[config.mk]
export PLATFORM = ihp-sg13g2
export DESIGN_NAME = crc_serial_engine
export DESIGN_NICKNAME = d
export VERILOG_FILES = /design/src/rtl/crc_serial_engine.sv
export SDC_FILE = /design/constraint.sdc
export NUM_CORES = 1
export LEC_CHECK = 0
export ABC_CLOCK_PERIOD_IN_PS = 800
export BUFFER_PORTS_ARGS = -buffer_cell sg13g2_buf_2
export CELL_PAD_IN_SITES_DETAIL_PLACEMENT = 0
export CELL_PAD_IN_SITES_GLOBAL_PLACEMENT = 1
export CORE_MARGIN = 22
export CORE_UTILIZATION = 41
export DETAILED_ROUTE_END_ITERATION = 10
export PLACE_DENSITY = 0.78
export SYNTH_ARGS = -nofsm -noshare
export SYNTH_HDL_FRONTEND = slang
export SYNTH_SLANG_ARGS = --single-unit
[constraint.sdc]
create_clock -name CLK -period 0.8 [get_ports CLK]
set_input_delay 0.08 -clock CLK [delete_from_list [all_inputs] [get_ports CLK]]
set_output_delay 0.08 -clock CLK [all_outputs]
set_load 0.01 [all_outputs]
[src/rtl/crc_serial_engine.sv]
// crc_serial_engine: multi-cycle CRC generator/checker, MSB first, BITS_PER_CLK bits per cycle
module crc_serial_engine #(
  parameter int DATA_W = 32,
  parameter int CRC_W = 4,
  parameter logic [CRC_W-1:0] POLY = 'h3,
  parameter logic [CRC_W-1:0] INIT = '0,
  parameter int BITS_PER_CLK = 1
) (
  input  logic                    CLK,
  input  logic                    RST,
  input  logic                    IN_VALID,
  output logic                    IN_READY,
  input  logic [DATA_W-1:0]       D_IN,
  input  logic [CRC_W-1:0]        CRC_IN,
  input  logic                    CHK,
  output logic                    OUT_VALID,
  input  logic                    OUT_READY,
  output logic [DATA_W+CRC_W-1:0] D_OUT,
  output logic                    CRC_ERR,
  output logic                    BUSY
);
  localparam int N = DATA_W / BITS_PER_CLK;
  localparam int CNT_W = N > 1 ? $clog2(N) : 1;
  typedef enum logic [1:0] {IDLE, CALC, DONE} state_t;
  state_t state_q, state_d;
  logic [DATA_W-1:0] data_q, data_d, work_q, work_d;
  logic [CRC_W-1:0] r_q, r_d, crc_in_q, crc_in_d, r_step;
  logic chk_q, chk_d;
  logic [CNT_W-1:0] cnt_q, cnt_d;
  // BITS_PER_CLK chained single-bit division steps
  always_comb begin
    r_step = r_q;
    for (int i = 0; i < BITS_PER_CLK; i++)
      r_step = {r_step[CRC_W-2:0], 1'b0} ^ ((r_step[CRC_W-1] ^ work_q[DATA_W-1-i]) ? POLY : '0);
  end
  always_comb begin
    state_d = state_q;
    data_d = data_q;
    work_d = work_q;
    r_d = r_q;
    crc_in_d = crc_in_q;
    chk_d = chk_q;
    cnt_d = cnt_q;
    if (state_q == IDLE && IN_VALID) begin
      state_d = CALC;
      data_d = D_IN;
      work_d = D_IN;
      crc_in_d = CRC_IN;
      chk_d = CHK;
      r_d = INIT;
      cnt_d = '0;
    end
    if (state_q == CALC) begin
      r_d = r_step;
      work_d = work_q << BITS_PER_CLK;
      cnt_d = cnt_q + 1'b1;
      state_d = cnt_q == CNT_W'(N - 1) ? DONE : CALC;
    end
    if (state_q == DONE && OUT_READY) state_d = IDLE;
  end
  always_ff @(posedge CLK) begin
    if (RST) begin
      state_q <= IDLE;
      data_q <= '0;
      work_q <= '0;
      r_q <= INIT;
      crc_in_q <= '0;
      chk_q <= 1'b0;
      cnt_q <= '0;
    end else begin
      state_q <= state_d;
      data_q <= data_d;
      work_q <= work_d;
      r_q <= r_d;
      crc_in_q <= crc_in_d;
      chk_q <= chk_d;
      cnt_q <= cnt_d;
    end
  end
  assign BUSY = state_q != IDLE;
  assign IN_READY = state_q == IDLE;
  assign OUT_VALID = state_q == DONE;
  assign D_OUT = OUT_VALID ? {data_q, r_q} : '0;
  assign CRC_ERR = OUT_VALID && chk_q && (r_q != crc_in_q);
endmodule

==> results of run 1 <==
-- cells in the final DEF (no fill, tap or decap), drive strengths merged --
cell type    instances
and2                39
or2                  1
nor2b                2
nand2b               1
nand2               80
and4                 1
dfrbpq              80
or3                  1
a21oi               50
o21ai                6
nand3b               2
tiehi               80
nor2               101
dlygate4sd3         38
nand3                5
nor3                31
and3                 1
inv                 34
xnor2                6
a22oi               31
buf                210
nand4                2
-- cell families after synthesis --
family | count (synthesis)
AO/OA/AOI/OAI | 87
XOR/XNOR | 6
buffers and inverters | 78
flip-flops | 80
other | 1
AND/OR/NAND/NOR | 267
-- worst min path at each step --
stage / startpoint / end / slack [ps] / depth (start not counted)
global route: OUT_READY / state_q[1] / 50 / 4
global placement: CRC_IN[3] / crc_in_q[3] / 260 / 3
detailed placement: CRC_IN[3] / crc_in_q[3] / 260 / 3
CTS: OUT_READY / state_q[1] / 50 / 4
floorplan: CHK / chk_q / 180 / 2
finish: OUT_READY / state_q[1] / 50 / 4
-- final cells by class --
type / count / area, um2 / share of cell area, %
clock buffers: 32 / 858 / 7.25
tie cells: 80 / 581 / 4.90
inverters: 34 / 185 / 1.56
repair buffers: 216 / 2760 / 23.3
multi-input cells: 360 / 3540 / 29.9
flip-flops and latches: 80 / 3920 / 33.1
-- sequential cells by signal (all words and copies together) (netlist names) --
| register | cells |
|---|---|
| chk_q | 1 |
| cnt_q | 5 |
| crc_in_q | 4 |
| data_q | 32 |
| r_q | 4 |
| state_q | 2 |
| work_q | 32 |
-- tightest hold or removal path: stages --
cell and delay, ps:
buf_2 60, inv_1 30, o21ai_1 80, a21oi_1 60
-- through the flow --
stage | cell area, um2 | util (%) | hold WS [ps] | setup TNS, ps | total power [uW]
floorplan | 8760 | - | 184 | -2470 | 6600
global placement | 9740 | 49.3 | 257 | -5950 | 6860
detailed placement | 9740 | 49.3 | 259 | -8240 | 6880
CTS | 11500 | 58.1 | 48.9 | -26050 | 11600
global route | 11800 | 60.0 | 53.2 | -34890 | 12000
finish | 11800 | 60.0 | 50.5 | -26650 | 11700
-- routing by layer --
layer | routed length [um] | global-route usage [%]
Metal3 | 7090 | 10.4
Metal5 | 0 | 0
Metal4 | 449 | 0.0532
Metal2 | 9250 | 17.2
-- power breakdown --
group          internal, uW  total, uW  switching, uW
sequential             5760       5850           88.5
combinational           662       1300            636
clock                  3200       4520           1320
-- timing repair --
action	4_1_cts	5_1_grt
hold buffers	38	0
resized for setup	26	53
setup buffers	9	9
endpoints found under the setup margin	119	120
hold endpoints to repair	39	0
pin swaps	12	11
==> metrics.cfg, run 1 <==
[run_status]
outcome = finished with violations
violations = fanout limit, setup timing

[worst_setup_path]
path_class = reg2out
cp_cell_sequence = buf_8, nor2b_2, buf_2, buf_8, and2_1, buf_2
cp_slowest_cell = dfrbpq_2
required_ps = 720
cp-startpoint = state_q[0]
r2r_start = state_q[0]
r2r-end = work_q[9]
path_buf_inv = 4
worstSetupStartpointType = flop
reg2reg_depth = 10
endpoint = D_OUT[25]
cpPeakStageDelay_ps = 190
path_max_fanout = 7
r2r_setup_slack_ps = -260
end_kind = output port
crit_family = buffers and inverters
path_depth = 6
worst_ep_arrival_time_ps = 1030

[timing]
fmax_mhz = 901
timing.final.ws_setup_ps = -310
relSlewSlack_pct = 90.8
fin_skew_ps = 3.78
tightest_slew_ps = 230
maxSlewViolCount = 0
finalHoldViolations = 0
setup_viol = 119
final.period_utilization_pct = 139
drv_fanout = 1
rsz0062_at_grt = true
period_needed_ps = 1110

[synthesis]
synth.largest_area_cell = dfrbpq_1
synth-simple-area-share_pct = 27.4
synth_compound_area_share_pct = 12.3
synth_comb_area_leader = simple AND/OR/NAND/NOR gates
yosysWarnings = 1
synth.distinct_cells = 29
seq_area_frac_synth_pct = 47.9
ys_seq_elements = 80
yosysMostFrequentCell = nor2_1
synthTopCellsByCount = nor2_1 (99), dfrbpq_1 (80), nand2_1 (50)
synth_mux_area_share_pct = 0
synthFlopType = dfrbpq_1
avgSynthCellArea_um2 = 15.8
syn_area_um2 = 8180
synth_top_area_share_pct = 47.9
synth-xor-area-share_pct = 1.06
netlist_instances = 519
ys_top_cells_by_area = dfrbpq_1 (48%), nor2_1 (8.8%), a21oi_2 (5.3%), nand2_1 (4.4%), and2_1 (4.2%)

[cts]
cts_root_buf = buf_8
tritoncts = built
clock_latency_ps = 290
path_clk_slew_ps = 30
cts_buffer_depth = 2
cts_buffers = 17
cts-htree-levels = 4
clock_sinks = 80

[place]
io_buffers = 80
place_ws_ps = -125
gp_congestion = 0.516
detailedPlacementHpwl_mm = 12.7
dp_cells = 715

[grt]
grt_overflow = 0
grt_pass1_vias = 4196
grt_max_degree = 17
grt_pass1_wl_mm = 26.2
grt_antenna_before_repair = 0
track_usage_pct = 6.70

[worst_hold_path]
hold_class = in2reg

[die]
io_pins = 81
die_h_um = 185
dieArea_um2 = 34300
die_w_um = 185
fp-row-count = 37
nWellTaps = 0
core_area_um2 = 19700
start_util_pct = 41.5

[finish]
diodes = 0
nets = 830
area_delta_synth_final_pct = 44.7
drive_gt1_share_pct = 32.9
fillers = 1056
fin_cells = 802

[flow_run]
cap_violations = 0

[drt]
wirelength_mm = 16.8
wl_per_cell_um = 20.9
drc = 0
drt_iter0_drc = 200
drt_pass1_iterations = 4
vias_per_cell = 5.01
ant_nets = 0
via_count = 4016

[power_and_ir_drop]
power_density_nw_per_um2 = 985
irDropWorstVdd_mv = 10.0
leakage_uw = 0.586

(Power assumes the default switching activity.)
==> run 2, diff against run 1 <==
Settings changed: CELL_PAD_IN_SITES_DETAIL_PLACEMENT 0 to 1.
==> run 2 against run 1 <==
Against the previous run: via count grew 7.6%; clock skew grew 2.1 ps; die area is the same; sequential power is essentially flat; critical endpoint is now work_q[4]; global-route usage grew 1.3 points; power grew 1.1%; cell count grew 0.50%; the run still ends with fanout limit, setup timing unresolved; fmax shrank 2.2%; sequential share of layout area grew 0.087 points; clock power grew 2%.
==> metrics.cfg, run 2 (same netlist as run 1, synthesis figures left out) <==
[drt]
wl_metal3_mm = 8.07  ; +14%
routedLengthmetal2_mm = 12.5  ; +35%
wirelength_mm = 21.2  ; +26%
via_count = 4323  ; +7.6%
ant_nets = 0  ; unchanged
metal4_length_um = 667  ; +49%
vias_per_cell = 5.36  ; +7.1%
drt_iter0_drc = 217  ; +8.5%
drc = 0  ; unchanged
wl_per_cell_um = 26.3  ; +26%
drt_pass1_iterations = 4  ; unchanged

[finish]
fin_cells = 806  ; +0.50%
layout_common_cells = buf_2 (104), nor2_1 (97), tiehi (80)
nets = 834  ; +0.48%
diodes = 0  ; unchanged
drive_gt1_share_pct = 31.4  ; -1.5 points
area_delta_synth_final_pct = 44.5
design_area_um2 = 11800  ; -0.17%
final_common_cell = buf_2
top_regs = data_q (32), work_q (32), cnt_q (5)
fillers = 1313  ; +24%

[die]
io_pins = 81  ; unchanged
nWellTaps = 0  ; unchanged
fp-row-count = 37  ; unchanged
die_h_um = 185  ; unchanged
core_area_um2 = 19700  ; unchanged
dieArea_um2 = 34300  ; unchanged
start_util_pct = 41.5  ; unchanged
die_w_um = 185  ; unchanged

[timing]
fmax_mhz = 882  ; -2.2%
period_needed_ps = 1130  ; +24.4 ps
fin_skew_ps = 5.89  ; +2.11 ps
maxSlewViolCount = 0  ; unchanged
finalHoldViolations = 0  ; unchanged
rsz0062_at_grt = true
drv_fanout = 1  ; unchanged
tightest_slew_ps = 208  ; -22.2 ps
relSlewSlack_pct = 91.7  ; +0.88 points
setup_viol = 119  ; unchanged
final.period_utilization_pct = 142  ; +3.1 points
timing.final.ws_setup_ps = -334  ; -24.4 ps

[worst_setup_path]
required_ps = 950  ; +230 ps
path_class = reg2reg
cp_slowest_cell = dfrbpq_2
cpPeakStageDelay_ps = 200  ; about the same
worst_ep_arrival_time_ps = 1290  ; +260 ps
end_kind = flop
path_common_cell = buf_8
path_max_fanout = 7  ; unchanged
worstSetupStartpointType = flop
cp_cell_sequence = buf_1, buf_8, buf_2, nor2_2, nor2_2, buf_2, buf_8, buf_8, nor2_1, nor3_1

[power_and_ir_drop]
leakage_uw = 0.508  ; -13%
irDropWorstVdd_mv = 52.9  ; +430%
power_density_nw_per_um2 = 997  ; +1.3%

[cts]
cts-htree-levels = 4  ; unchanged
tritoncts = built
clock_latency_ps = 300  ; about the same
path_clk_slew_ps = 30  ; about the same
cts_root_buf = buf_8
clock_sinks = 80  ; unchanged
cts_buffers = 17  ; unchanged
cts_buffer_depth = 2  ; unchanged

[grt]
grt_pass1_vias = 4533  ; +8.0%
grt_max_degree = 17  ; unchanged
track_usage_pct = 7.98  ; +1.3 points
grt_overflow = 0  ; unchanged
grt_pass1_wl_mm = 30.8  ; +17%
grt_antenna_before_repair = 0  ; unchanged

[flow_run]
cap_violations = 0  ; unchanged

[place]
io_buffers = 80  ; unchanged
detailedPlacementHpwl_mm = 14.2  ; +11%
dp_cells = 715  ; unchanged
dpl-instance-area_um2 = 9740  ; unchanged
gp_congestion = 0.516  ; unchanged

[worst_hold_path]
hold_class = in2reg

[run_status]
outcome = finished with violations
violations = fanout limit, setup timing

==> run 2: changes by cell type in the layout (fill, tap and decap cells not counted), moves of 3 or more <==
cell and change:
a21oi_1 +4, buf_1 +3, buf_2 -3, buf_4 +3, nor3_1 +7, nor3_2 -7, a21oi_2 -4
==> run 2: timing repair <==
action / 4_1_cts / 5_1_grt
setup buffers: 10 / 11
hold endpoints to repair: 38 / 0
gates resized for setup: 29 / 41
pin swaps: 4 / 7
cloned: 0 / 0
hold buffers: 38 / 0
setup endpoints to repair: 119 / 120
==> run 2: final timing paths <==
path                endpoint       start  slack (ps)  cells past startpoint
setup / recovery   work_q[4]  state_q[0]        -330                     10
hold / removal    state_q[1]   OUT_READY          60                      4
setup reg to reg   work_q[4]  state_q[0]        -330                     10
hold reg to reg    data_q[6]   data_q[6]         300                      2
==> run 2: per-stage QoR <==
stage	TNS [ps]	hold WS [ps]	power (uW)	setup slack (ps)	utilization (%)
6_report	-30830	57.5	11800	-334	59.9
5_1_grt	-39700	64.8	12200	-424	59.9
4_1_cts	-25330	44.8	11700	-330	58.3
3_5_place_dp	-9030	257	6910	-159	49.3
3_3_place_gp	-5950	257	6860	-105	49.3
2_1_floorplan	-2470	184	6600	-77.4	-
==> run 2: layout make-up <==
cell class	count	area (um2)	share of cell area, %
Sequential cell	80	3930	33.2
Tie cell	80	581	4.91
Timing Repair Buffer	220	2820	23.9
Inverter	34	185	1.57
Clock buffer	32	858	7.26
Multi-Input combinational cell	360	3450	29.2
==> run 2: report_power, final <==
part	internal [uW]	switching [uW]	total, uW
clock network	3200	1390	4600
registers	5760	99.0	5860
logic	646	690	1340
==> run 2: worst max-delay path: cells and delay by family (launching register included) <==
family                 cells  cell delay, ps
buffers and inverters      6             520
and+or+nand+nor            4             270
DFF                        1             200
==> run 2: per-layer routing <==
metal	vias up	GRT usage, %	part of all wire, %
Metal2	2003	21.7	59
Metal5	-	0	0
Metal1	2225	-	-
Metal4	0	0.240	3.1
Metal3	95	11.3	38
==> run 3, diff against run 2 <==
Settings changed: CELL_PAD_IN_SITES_DETAIL_PLACEMENT 1 to 0, CELL_PAD_IN_SITES_GLOBAL_PLACEMENT 1 to 2, CORE_UTILIZATION 41 to 34.
==> run 3 against run 2 <==
Against the previous run: the run still ends with fanout limit, setup timing unresolved; sequential share of layout area is 0.97 points lower; global-route usage is 1.9 points lower; worst setup slack better by 25 ps; highest routed layer is now Metal5.
==> metrics.cfg, run 3 (same netlist as run 1, synthesis figures left out) <==
[finish]
layout_common_cells = buf_2 (97), nor2_1 (86), tiehi (80)
fin_cells = 802  ; -0.50%
fin_util_pct = 52.0  ; -8.0 points
design_area_um2 = 12200  ; +3.0%
top_regs = data_q (32), work_q (32), cnt_q (5)
final_common_cell = buf_2
drive_gt1_share_pct = 36.0  ; +4.6 points
nets = 830  ; -0.48%
area_delta_synth_final_pct = 48.8
diodes = 0  ; unchanged

[drt]
wl_metal3_mm = 8.08  ; +0.11%
drt_iter0_drc = 186  ; -14%
ant_nets = 0  ; unchanged
metal4_length_um = 136  ; -80%
wirelength_mm = 17.6  ; -17%
drc = 0  ; unchanged
vias_per_cell = 5.04  ; -6.0%
via_count = 4043  ; -6.5%
drt_pass1_iterations = 4  ; unchanged
wl_per_cell_um = 21.9  ; -17%
routedLengthmetal2_mm = 9.38  ; -25%

[worst_setup_path]
path_class = reg2out
reg2reg_depth = 9  ; -1
end_kind = output port
crit_family = buffers and inverters
cp_slowest_cell = dfrbpq_2
worst_ep_arrival_time_ps = 1030  ; -260 ps
path_max_fanout = 8  ; +1
cpPeakStageDelay_ps = 180  ; -20 ps
cp_cell_sequence = buf_2, nor2b_2, buf_8, buf_8, and2_1, buf_2
worstSetupStartpointType = flop
required_ps = 720  ; -230 ps
path_depth = 6  ; -4
path_buf_inv = 4  ; -2

[flow_run]
cap_violations = 0  ; unchanged

[worst_hold_path]
hold_class = in2reg
whs_path_depth = 3  ; -1

[grt]
track_usage_pct = 6.08  ; -1.9 points
grt_pass1_vias = 4389  ; -3.2%
grt_max_degree = 17  ; unchanged
grt_antenna_before_repair = 0  ; unchanged
grt_overflow = 0  ; unchanged
grt_pass1_wl_mm = 27.4  ; -11%

[power_and_ir_drop]
leakage_uw = 0.803  ; +58%
power_density_nw_per_um2 = 975  ; -2.2%
power.switching_uw = 2150  ; -1.6%
p_clk_share_pct = 38.7  ; -0.3 points
irDropWorstVdd_mv = 22.3  ; -58%
seqPwrFrac_pct = 49.2  ; -0.5 points
swShare_pct = 18.1  ; -0.43 points
comb_power_share_pct = 12.1  ; +0.8 points
internal_power_uw = 9720  ; +1.3%

[timing]
tightest_slew_ps = 197  ; -11.3 ps
drv_fanout = 1  ; unchanged
maxSlewViolCount = 0  ; unchanged
fmax_mhz = 902  ; +2.2%
final.period_utilization_pct = 139  ; -3.1 points
relSlewSlack_pct = 92.2  ; +0.45 points
setup_viol = 119  ; unchanged
finalHoldViolations = 0  ; unchanged
fin_skew_ps = 10.1  ; +4.17 ps
period_needed_ps = 1110  ; -24.9 ps
rsz0062_at_grt = true
timing.final.ws_setup_ps = -309  ; +24.9 ps

[die]
io_pins = 81  ; unchanged
start_util_pct = 34.9  ; -6.6 points
die_h_um = 199  ; +7.5%
die_w_um = 199  ; +7.5%
dieArea_um2 = 39700  ; +16%
fp-row-count = 40  ; +8.1%
core_area_um2 = 23400  ; +19%
nWellTaps = 0  ; unchanged

[run_status]
outcome = finished with violations
violations = fanout limit, setup timing

[cts]
tritoncts = built
cts_root_buf = buf_8
path_clk_slew_ps = 30  ; about the same
cts-htree-levels = 4  ; unchanged
cts_buffers = 17  ; unchanged
clock_latency_ps = 300  ; about the same
clock_sinks = 80  ; unchanged
cts_buffer_depth = 2  ; unchanged

[place]
dp_cells = 720  ; +0.70%
place_ws_ps = -108  ; +50.2 ps
gp_congestion = 0.508  ; -1.4%
detailedPlacementHpwl_mm = 13.2  ; -7.3%
io_buffers = 80  ; unchanged
dpl-instance-area_um2 = 9800  ; +0.67%

==> run 3: worst min-delay path, stage by stage <==
cell and delay [ps]:
buf_2 100, buf_8 100, a21oi_2 20
==> run 3: worst paths after layout <==
kind,start,slack (ps),endpoint
worst min register to register,data_q[4],300,data_q[4]
worst max register to register,state_q[0],-280,data_q[20]
worst max-delay path,state_q[0],-310,D_OUT[34]
worst min-delay path,RST,50,data_q[18]
==> run 3: metrics by stage <==
stage / hold slack [ps] / setup TNS (ps) / power (uW)
2_1_floorplan: 184 / -2470 / 6600
3_3_place_gp: 258 / -3610 / 6890
3_5_place_dp: 260 / -6470 / 6900
4_1_cts: 39.4 / -24050 / 11800
5_1_grt: 44.4 / -34280 / 12300
6_report: 48.9 / -25830 / 11900
==> run 3: area by class of cell <==
class,instances,area (um2)
clock buffers,32,858
fillers,1357,11300
inverters,34,185
multi-input cells,360,3580
flip-flops and latches,80,3930
tie cells,80,581
repair buffers,216,3040
==> run 3: power by group through the flow <==
stage | clock network, uW | logic (uW) | registers [uW]
after floorplan | 0 | 742 | 5860
after global placement | 0 | 1000 | 5890
after detailed placement | 0 | 1010 | 5890
after CTS | 4680 | 1320 | 5840
after global routing | 4870 | 1570 | 5860
final | 4600 | 1430 | 5840
==> run 3: what timing repair did <==
action | in CTS | in global routing
endpoints found under the setup margin | 119 | 120
setup buffers | 7 | 7
resized for setup | 70 | 50
pin swaps | 37 | 27
endpoints found under the hold margin | 38 | 0
hold buffers | 37 | 0
==> run 3: layer usage <==
metal / GRT usage, % / up-vias / share of wire (%)
Metal5: 0 / - / 0.023
Metal4: 0 / 2 / 0.77
Metal3: 10.1 / 44 / 46
Metal2: 14.7 / 1783 / 53
Metal1: - / 2214 / -
